==> config.mk <==
export PLATFORM = ihp-sg13g2
export DESIGN_NAME = operand_fetch_flat
export DESIGN_NICKNAME = d
export VERILOG_FILES = /design/src/rtl/argon_pkg.sv /design/src/rtl/operand_fetch_if.sv /design/src/rtl/operand_scoreboard.sv /design/src/rtl/operand_fetch.sv /design/src/flat_wrapper.sv
export SDC_FILE = /design/constraint.sdc
export NUM_CORES = 1
export LEC_CHECK = 0
export BUFFER_PORTS_ARGS = -buffer_cell sg13g2_buf_2
export CAP_MARGIN = 0
export CORE_MARGIN = 22
export CORE_UTILIZATION = 51
export CTS_CLUSTER_DIAMETER = 50
export DETAILED_ROUTE_END_ITERATION = 10
export GPL_ROUTABILITY_DRIVEN = 0
export PLACE_DENSITY = 0.81
export SYNTH_ARGS = -nofsm -noshare
export SYNTH_HDL_FRONTEND = slang
export SYNTH_SLANG_ARGS = --single-unit
==> constraint.sdc <==
create_clock -name i_clk -period 4 [get_ports i_clk]
set_input_delay 0.8 -clock i_clk [delete_from_list [all_inputs] [get_ports i_clk]]
set_output_delay 0.8 -clock i_clk [all_outputs]
set_load 0.01 [all_outputs]
==> src/rtl/argon_pkg.sv <==
// Shared definitions for the argon operand-fetch slice: data width default,
// register index width and the operand-stage FSM encoding.
package argon_pkg;

  localparam int XLEN_DEFAULT = 32;
  localparam int REG_ADDR_W   = 5;
  localparam int NUM_REGS     = 1 << REG_ADDR_W;

  typedef enum logic [1:0] {
    IDLE   = 2'd0,
    ISSUED = 2'd1,
    STALL  = 2'd2
  } of_state_t;

endpackage

==> src/rtl/operand_fetch_if.sv <==
// Bundle of decode, register-file, writeback and execute signals around the
// operand stage, plus debug visibility of the FSM state and scoreboard.
interface operand_fetch_if #(
    parameter int XLEN = argon_pkg::XLEN_DEFAULT
);
    // Handshakes: a transfer happens on a rising edge where valid and ready are
    // both high; valid never waits on ready, and a held o_ex_valid keeps all ex
    // outputs stable until i_ex_ready. An i_flush cycle cancels the transfer.
    logic                                 i_dec_valid;
    logic                                 o_dec_ready;
    logic [argon_pkg::REG_ADDR_W-1:0]     i_dec_rs1;
    logic [argon_pkg::REG_ADDR_W-1:0]     i_dec_rs2;
    logic [argon_pkg::REG_ADDR_W-1:0]     i_dec_rd;
    logic                                 i_dec_wr;
    logic [argon_pkg::REG_ADDR_W-1:0]     o_rf_selA;
    logic [argon_pkg::REG_ADDR_W-1:0]     o_rf_selB;
    logic [XLEN-1:0]                      i_rf_portA;
    logic [XLEN-1:0]                      i_rf_portB;
    logic                                 i_wb_valid;
    logic [argon_pkg::REG_ADDR_W-1:0]     i_wb_rd;
    logic [XLEN-1:0]                      i_wb_data;
    logic                                 o_ex_valid;
    logic                                 i_ex_ready;
    logic [XLEN-1:0]                      o_ex_opA;
    logic [XLEN-1:0]                      o_ex_opB;
    logic [argon_pkg::REG_ADDR_W-1:0]     o_ex_rd;
    logic                                 o_ex_wr;
    logic                                 i_flush;
    argon_pkg::of_state_t                 dbg_state;
    logic [argon_pkg::NUM_REGS-1:0]       dbg_pending;

    modport slave (
        input  i_dec_valid, i_dec_rs1, i_dec_rs2, i_dec_rd, i_dec_wr,
        input  i_rf_portA, i_rf_portB, i_wb_valid, i_wb_rd, i_wb_data,
        input  i_ex_ready, i_flush,
        output o_dec_ready, o_rf_selA, o_rf_selB,
        output o_ex_valid, o_ex_opA, o_ex_opB, o_ex_rd, o_ex_wr,
        output dbg_state, dbg_pending
    );

    modport master (
        output i_dec_valid, i_dec_rs1, i_dec_rs2, i_dec_rd, i_dec_wr,
        output i_rf_portA, i_rf_portB, i_wb_valid, i_wb_rd, i_wb_data,
        output i_ex_ready, i_flush,
        input  o_dec_ready, o_rf_selA, o_rf_selB,
        input  o_ex_valid, o_ex_opA, o_ex_opB, o_ex_rd, o_ex_wr,
        input  dbg_state, dbg_pending
    );

endinterface

==> src/rtl/operand_scoreboard.sv <==
// Pending-write scoreboard for x1..x31; queries already see a same-cycle
// writeback clear so a hazard resolves in the cycle its data arrives.
module operand_scoreboard
    import argon_pkg::*;
(
    input  logic                    i_clk,
    input  logic                    i_reset,
    input  logic                    set_en,
    input  logic [REG_ADDR_W-1:0]   set_idx,
    input  logic                    clr_en,
    input  logic [REG_ADDR_W-1:0]   clr_idx,
    input  logic                    flush_en,
    input  logic [REG_ADDR_W-1:0]   flush_idx,
    input  logic [REG_ADDR_W-1:0]   q1_idx,
    input  logic [REG_ADDR_W-1:0]   q2_idx,
    input  logic [REG_ADDR_W-1:0]   q3_idx,
    output logic                    q1_busy,
    output logic                    q2_busy,
    output logic                    q3_busy,
    output logic [NUM_REGS-1:0]     pending
);

    logic [NUM_REGS-1:0] pend_q;
    logic [NUM_REGS-1:0] pend_d;

    assign q1_busy = pend_q[q1_idx] && !(clr_en && (clr_idx == q1_idx));
    assign q2_busy = pend_q[q2_idx] && !(clr_en && (clr_idx == q2_idx));
    assign q3_busy = pend_q[q3_idx] && !(clr_en && (clr_idx == q3_idx));
    assign pending = pend_q;

    // A new claim on an index outranks a writeback retiring the older claim.
    always_comb begin
        pend_d = pend_q;
        if (clr_en)   pend_d[clr_idx]   = 1'b0;
        if (flush_en) pend_d[flush_idx] = 1'b0;
        if (set_en)   pend_d[set_idx]   = 1'b1;
        pend_d[0] = 1'b0;
    end

    always_ff @(posedge i_clk or posedge i_reset) begin
        if (i_reset) pend_q <= '0;
        else         pend_q <= pend_d;
    end

endmodule

==> src/rtl/operand_fetch.sv <==
// Operand stage: reads the register file, resolves hazards through the
// scoreboard and a writeback bypass, and presents operands to execute.
module operand_fetch
    import argon_pkg::*;
#(
    parameter int XLEN = XLEN_DEFAULT
) (
    input  logic            i_clk,
    input  logic            i_reset,
    operand_fetch_if.slave  bus
);

    of_state_t              state;
    logic                   ex_valid_q;
    logic [REG_ADDR_W-1:0]  ex_rd_q;
    logic                   ex_wr_q;
    logic                   a_zero_q, b_zero_q;
    logic                   byp_a_v_q, byp_b_v_q;
    logic [XLEN-1:0]        byp_a_q, byp_b_q;
    logic [XLEN-1:0]        hold_a_q, hold_b_q;
    logic [XLEN-1:0]        issue_a, issue_b;
    logic                   busy1, busy2, busy3;
    logic                   hazard, accept, flush_held, byp_a_hit, byp_b_hit;

    operand_scoreboard u_scoreboard (
        .i_clk     (i_clk),
        .i_reset   (i_reset),
        .set_en    (accept && bus.i_dec_wr && (bus.i_dec_rd != '0)),
        .set_idx   (bus.i_dec_rd),
        .clr_en    (bus.i_wb_valid),
        .clr_idx   (bus.i_wb_rd),
        .flush_en  (flush_held),
        .flush_idx (ex_rd_q),
        .q1_idx    (bus.i_dec_rs1),
        .q2_idx    (bus.i_dec_rs2),
        .q3_idx    (bus.i_dec_rd),
        .q1_busy   (busy1),
        .q2_busy   (busy2),
        .q3_busy   (busy3),
        .pending   (bus.dbg_pending)
    );

    assign bus.o_rf_selA = bus.i_dec_rs1;
    assign bus.o_rf_selB = bus.i_dec_rs2;

    assign hazard      = busy1 || busy2 || (busy3 && bus.i_dec_wr);
    assign bus.o_dec_ready = !hazard && !bus.i_flush && ((state == IDLE) || bus.i_ex_ready);
    assign accept      = bus.i_dec_valid && bus.o_dec_ready;
    assign flush_held  = bus.i_flush && (state != IDLE) && ex_wr_q;
    assign byp_a_hit   = bus.i_wb_valid && (bus.i_wb_rd == bus.i_dec_rs1) && (bus.i_dec_rs1 != '0);
    assign byp_b_hit   = bus.i_wb_valid && (bus.i_wb_rd == bus.i_dec_rs2) && (bus.i_dec_rs2 != '0);

    // The register file was read before the accept-cycle writeback landed,
    // so the latched bypass value takes precedence over the read port.
    assign issue_a = a_zero_q ? '0 : (byp_a_v_q ? byp_a_q : bus.i_rf_portA);
    assign issue_b = b_zero_q ? '0 : (byp_b_v_q ? byp_b_q : bus.i_rf_portB);

    assign bus.o_ex_valid = ex_valid_q;
    assign bus.o_ex_opA   = (state == ISSUED) ? issue_a : hold_a_q;
    assign bus.o_ex_opB   = (state == ISSUED) ? issue_b : hold_b_q;
    assign bus.o_ex_rd    = ex_rd_q;
    assign bus.o_ex_wr    = ex_wr_q;
    assign bus.dbg_state  = state;

    always_ff @(posedge i_clk or posedge i_reset) begin
        if (i_reset) begin
            state      <= IDLE;
            ex_valid_q <= 1'b0;
            ex_rd_q    <= '0;
            ex_wr_q    <= 1'b0;
            a_zero_q   <= 1'b0;
            b_zero_q   <= 1'b0;
            byp_a_v_q  <= 1'b0;
            byp_b_v_q  <= 1'b0;
            byp_a_q    <= '0;
            byp_b_q    <= '0;
            hold_a_q   <= '0;
            hold_b_q   <= '0;
        end else begin
            if (accept) begin
                ex_rd_q   <= bus.i_dec_rd;
                ex_wr_q   <= bus.i_dec_wr;
                a_zero_q  <= (bus.i_dec_rs1 == '0);
                b_zero_q  <= (bus.i_dec_rs2 == '0);
                byp_a_v_q <= byp_a_hit;
                byp_b_v_q <= byp_b_hit;
                byp_a_q   <= byp_a_hit ? bus.i_wb_data : '0;
                byp_b_q   <= byp_b_hit ? bus.i_wb_data : '0;
            end
            case (state)
                IDLE: begin
                    if (accept) begin
                        state      <= ISSUED;
                        ex_valid_q <= 1'b1;
                    end
                end
                ISSUED, STALL: begin
                    if (bus.i_flush) begin
                        state      <= IDLE;
                        ex_valid_q <= 1'b0;
                    end else if (bus.i_ex_ready) begin
                        state      <= accept ? ISSUED : IDLE;
                        ex_valid_q <= accept;
                    end else if (state == ISSUED) begin
                        // Read ports move on with the next select; freeze operands.
                        hold_a_q <= issue_a;
                        hold_b_q <= issue_b;
                        state    <= STALL;
                    end
                end
                default: begin
                    state      <= IDLE;
                    ex_valid_q <= 1'b0;
                end
            endcase
        end
    end

endmodule

==> src/flat_wrapper.sv <==
// flat-port wrapper written by rule: the top's interface ports become plain ports
module operand_fetch_flat import argon_pkg::*;
#(
    parameter int XLEN = XLEN_DEFAULT
)
  (i_clk, i_reset, bus_i_dec_valid, bus_i_dec_rs1, bus_i_dec_rs2, bus_i_dec_rd, bus_i_dec_wr, bus_i_rf_portA, bus_i_rf_portB, bus_i_wb_valid, bus_i_wb_rd, bus_i_wb_data, bus_i_ex_ready, bus_i_flush, bus_o_dec_ready, bus_o_rf_selA, bus_o_rf_selB, bus_o_ex_valid, bus_o_ex_opA, bus_o_ex_opB, bus_o_ex_rd, bus_o_ex_wr, bus_dbg_state, bus_dbg_pending);
  operand_fetch_if #(.XLEN(XLEN)) bus_i ();
  input  logic i_clk;
  input  logic i_reset;
  input wire logic [$bits(bus_i.i_dec_valid)-1:0] bus_i_dec_valid;
  input wire logic [$bits(bus_i.i_dec_rs1)-1:0] bus_i_dec_rs1;
  input wire logic [$bits(bus_i.i_dec_rs2)-1:0] bus_i_dec_rs2;
  input wire logic [$bits(bus_i.i_dec_rd)-1:0] bus_i_dec_rd;
  input wire logic [$bits(bus_i.i_dec_wr)-1:0] bus_i_dec_wr;
  input wire logic [$bits(bus_i.i_rf_portA)-1:0] bus_i_rf_portA;
  input wire logic [$bits(bus_i.i_rf_portB)-1:0] bus_i_rf_portB;
  input wire logic [$bits(bus_i.i_wb_valid)-1:0] bus_i_wb_valid;
  input wire logic [$bits(bus_i.i_wb_rd)-1:0] bus_i_wb_rd;
  input wire logic [$bits(bus_i.i_wb_data)-1:0] bus_i_wb_data;
  input wire logic [$bits(bus_i.i_ex_ready)-1:0] bus_i_ex_ready;
  input wire logic [$bits(bus_i.i_flush)-1:0] bus_i_flush;
  output wire logic [$bits(bus_i.o_dec_ready)-1:0] bus_o_dec_ready;
  output wire logic [$bits(bus_i.o_rf_selA)-1:0] bus_o_rf_selA;
  output wire logic [$bits(bus_i.o_rf_selB)-1:0] bus_o_rf_selB;
  output wire logic [$bits(bus_i.o_ex_valid)-1:0] bus_o_ex_valid;
  output wire logic [$bits(bus_i.o_ex_opA)-1:0] bus_o_ex_opA;
  output wire logic [$bits(bus_i.o_ex_opB)-1:0] bus_o_ex_opB;
  output wire logic [$bits(bus_i.o_ex_rd)-1:0] bus_o_ex_rd;
  output wire logic [$bits(bus_i.o_ex_wr)-1:0] bus_o_ex_wr;
  output wire logic [$bits(bus_i.dbg_state)-1:0] bus_dbg_state;
  output wire logic [$bits(bus_i.dbg_pending)-1:0] bus_dbg_pending;
  assign bus_i.i_dec_valid = bus_i_dec_valid;
  assign bus_i.i_dec_rs1 = bus_i_dec_rs1;
  assign bus_i.i_dec_rs2 = bus_i_dec_rs2;
  assign bus_i.i_dec_rd = bus_i_dec_rd;
  assign bus_i.i_dec_wr = bus_i_dec_wr;
  assign bus_i.i_rf_portA = bus_i_rf_portA;
  assign bus_i.i_rf_portB = bus_i_rf_portB;
  assign bus_i.i_wb_valid = bus_i_wb_valid;
  assign bus_i.i_wb_rd = bus_i_wb_rd;
  assign bus_i.i_wb_data = bus_i_wb_data;
  assign bus_i.i_ex_ready = bus_i_ex_ready;
  assign bus_i.i_flush = bus_i_flush;
  assign bus_o_dec_ready = bus_i.o_dec_ready;
  assign bus_o_rf_selA = bus_i.o_rf_selA;
  assign bus_o_rf_selB = bus_i.o_rf_selB;
  assign bus_o_ex_valid = bus_i.o_ex_valid;
  assign bus_o_ex_opA = bus_i.o_ex_opA;
  assign bus_o_ex_opB = bus_i.o_ex_opB;
  assign bus_o_ex_rd = bus_i.o_ex_rd;
  assign bus_o_ex_wr = bus_i.o_ex_wr;
  assign bus_dbg_state = bus_i.dbg_state;
  assign bus_dbg_pending = bus_i.dbg_pending;
  operand_fetch #(.XLEN(XLEN)) u_core (.i_clk(i_clk), .i_reset(i_reset), .bus(bus_i));
endmodule
==> results.cfg <==
[min_path]
hold_class = reg -> reg

[sta]
holdWs_ns = 0.303
tightest_slew_ns = 0.636
skew_ns = 0.0150
maxSlewHeadroom_pct = 74.6
min_period_over_period_pct = 78.6
drv_fanout = 1
max_freq_mhz = 318
setup-tns-final_ns = 0
hold_viol_final = 0
maxSlewViolCount = 0
finalCriticalPeriod_ns = 3.14
setup_viol = 0
rsz0062_at_grt = no

[floorplanning]
start_util_pct = 51.7
fp.dieW_um = 235
tapCellCount = 0
rows = 50
die_y_um = 235
core_um2 = 36000
dieArea_um2 = 55200
ios = 239

[grt]
grt_pass1_wl_um = 70100
globalRoute.totalOverflow = 0
grt_max_degree = 17
grt_pass1_vias = 9288
antenna_found_initial = 0
grt_util_all_layers_pct = 11.2

[placed_design]
hpwl_um = 37900
port_buffers = 237
place_area_um2 = 20400

[worst_setup_path]
worstPathArrival_ns = 2.34
start_kind = input port
path_class = in -> out
worstPathRequired_ns = 3.20
cp_max_fo = 8
worst_setup_path_end_kind = primary output

[power_and_ir_drop]
power_mw = 5.16
pwr-share-comb_pct = 13.9
p_leak_nw = 1030
power_density_nw_per_um2 = 235
seqPwrFrac_pct = 51.8
p_sw_mw = 1.06
switching_share_pct = 20.5
p_clk_share_pct = 34.4
p_int_mw = 4.10
vdd.ir_drop.worst_v = 0.00260

[route]
ant_nets = 0
drt-total-wl_um = 47800
routedWlPerCell_um = 33.9
drt_iter0_drc = 786
dr.pass1.iters = 5
drc = 0
vias_per_cell = 6.72
num_vias = 9470

[yosys]
ys.flop_type = dfrbpq_1
synth_area_leaders = dfrbpq_1, mux2_1, o21ai_1
synthCells = 1097
synth_area_um2 = 18600
syn-num-nets = 1220
synth_top_cell_by_area = dfrbpq_1
ys_seq_area_share_pct = 45.3
ys_types = 34
ys_warn_count = 1
yosys.area.top_type_share_pct = 45.3
syn_avg_cell_area_um2 = 17.0
ys_seq_elements = 172

[clock_network]
cts.clk_slew.worst_paths_ns = 0.02
cts_tree = done
clk_path_buf_depth = 3
cts-hold-fix-buffers = 0
clockRootBuffer = buf_8
htreeDepth = 5
cts_buffers = 49
postCtsSetupRepairBufs = 0
cts_sinks = 172
clk_latency_ns = 0.38
cts-resized-gates = 0

[finish]
final_common_cell = buf_2
syn2layout_area_growth_pct = 17.9
fin_area_um2 = 21900
diodes = 0
drive_gt1_share_pct = 20.8
nets = 1523
layout.core_utilization_pct = 60.9
layout_common_cells = buf_2, dfrbpq_1, o21ai_1, buf_1, mux2_1

[run_status]
violations = max-fanout violations
outcome = finished with violations

[flow_run]
maxCapViolCount = 0
## path summary, 6_finish.rpt
| check | from | to | slack, ns | depth (start not counted) |
|---|---|---|---|---|
| hold reg to reg | u_core.byp_a_q[15] | u_core.byp_a_q[15] | 0.30 | 2 |
| max in group asynchronous | i_reset | u_core.byp_a_q[18] | 2.25 | 6 |
| setup reg to reg | u_core.u_scoreboard.pending[23] | u_core.byp_b_q[13] | 1.88 | 10 |
| hold / removal | u_core.byp_a_q[15] | u_core.byp_a_q[15] | 0.30 | 2 |
| min in group asynchronous | i_reset | u_core.hold_b_q[4] | 0.77 | 2 |
| setup / recovery | bus_i_dec_rd[1] | bus_o_dec_ready | 0.86 | 11 |
## metal layers
layer	routed length (µm)	up-vias	track usage (%)
Metal1	-	4556	-
Metal2	24100	4445	28.7
Metal3	20100	459	16.6
Metal4	3430	10	0.870
Metal5	72	-	0
## synth_stat cells (16+ instances only)
| cell type | n |
|---|---|
| inv_1 | 46 |
| nor2_1 | 47 |
| a21oi_1 | 69 |
| nand3_1 | 16 |
| mux4_1 | 17 |
| nand4_1 | 40 |
| a21o_1 | 27 |
| mux2_1 | 117 |
| o21ai_1 | 157 |
| dfrbpq_1 | 172 |
| nor2b_1 | 44 |
| buf_1 | 75 |
| and2_1 | 44 |
| nand2_1 | 113 |
## critical path, stage by stage
cell,delay [ns]
buf_2,0.09
buf_1,0.17
buf_1,0.22
mux2_1,0.20
and3_1,0.09
nor4_1,0.15
a22oi_1,0.10
o21ai_1,0.20
nand3_1,0.11
a21oi_1,0.09
buf_2,0.11
## power by group through the flow
| stage | clock, mW | sequential [mW] | combinational, mW |
|---|---|---|---|
| final | 1.77 | 2.67 | 0.717 |
| after global routing | 1.86 | 2.68 | 0.776 |
| after CTS | 1.78 | 2.67 | 0.715 |
| after detailed placement | 0 | 2.69 | 0.706 |
| after global placement | 0 | 2.68 | 0.692 |
| after floorplan | 0 | 2.68 | 0.434 |
## state kept, by name (all words and copies together), names as in the netlist, 2 cells and up
name,count
u_core.bus.o_ex_rd,5
u_core.byp_b_q,32
u_core.bus.dbg_state,2
u_core.u_scoreboard.pending,31
u_core.hold_a_q,32
u_core.hold_b_q,32
u_core.byp_a_q,32
## kinds of logic after synthesis
group | Yosys count | synth area share (%)
buffers and inverters | 155 | 8.34
multiplexers | 134 | 14.9
XOR/XNOR | 16 | 1.25
flip-flops | 172 | 45.3
other | 1 | 0.0390
AND/OR/NAND/NOR | 356 | 16.6
AO/OA/AOI/OAI | 263 | 13.6
## area by class of cell
cell class,count,area [µm²]
sequential,172,8430
multi-input combinational,769,8620
clock buffer,49,1500
tie,1,7.26
clock inverter,12,65.3
timing repair buffer,361,3050
inverter,46,250
fill,1819,14100
## per-stage QoR
stage | setup WS [ns] | cells
final | 0.857 | 1410
after global routing | 0.736 | 1410
after CTS | 0.906 | 1410
after detailed placement | 0.883 | 1349
after global placement | 0.966 | 1349
after floorplan | 0.0689 | 1097
Note: power is estimated with default switching activity, not from simulation.
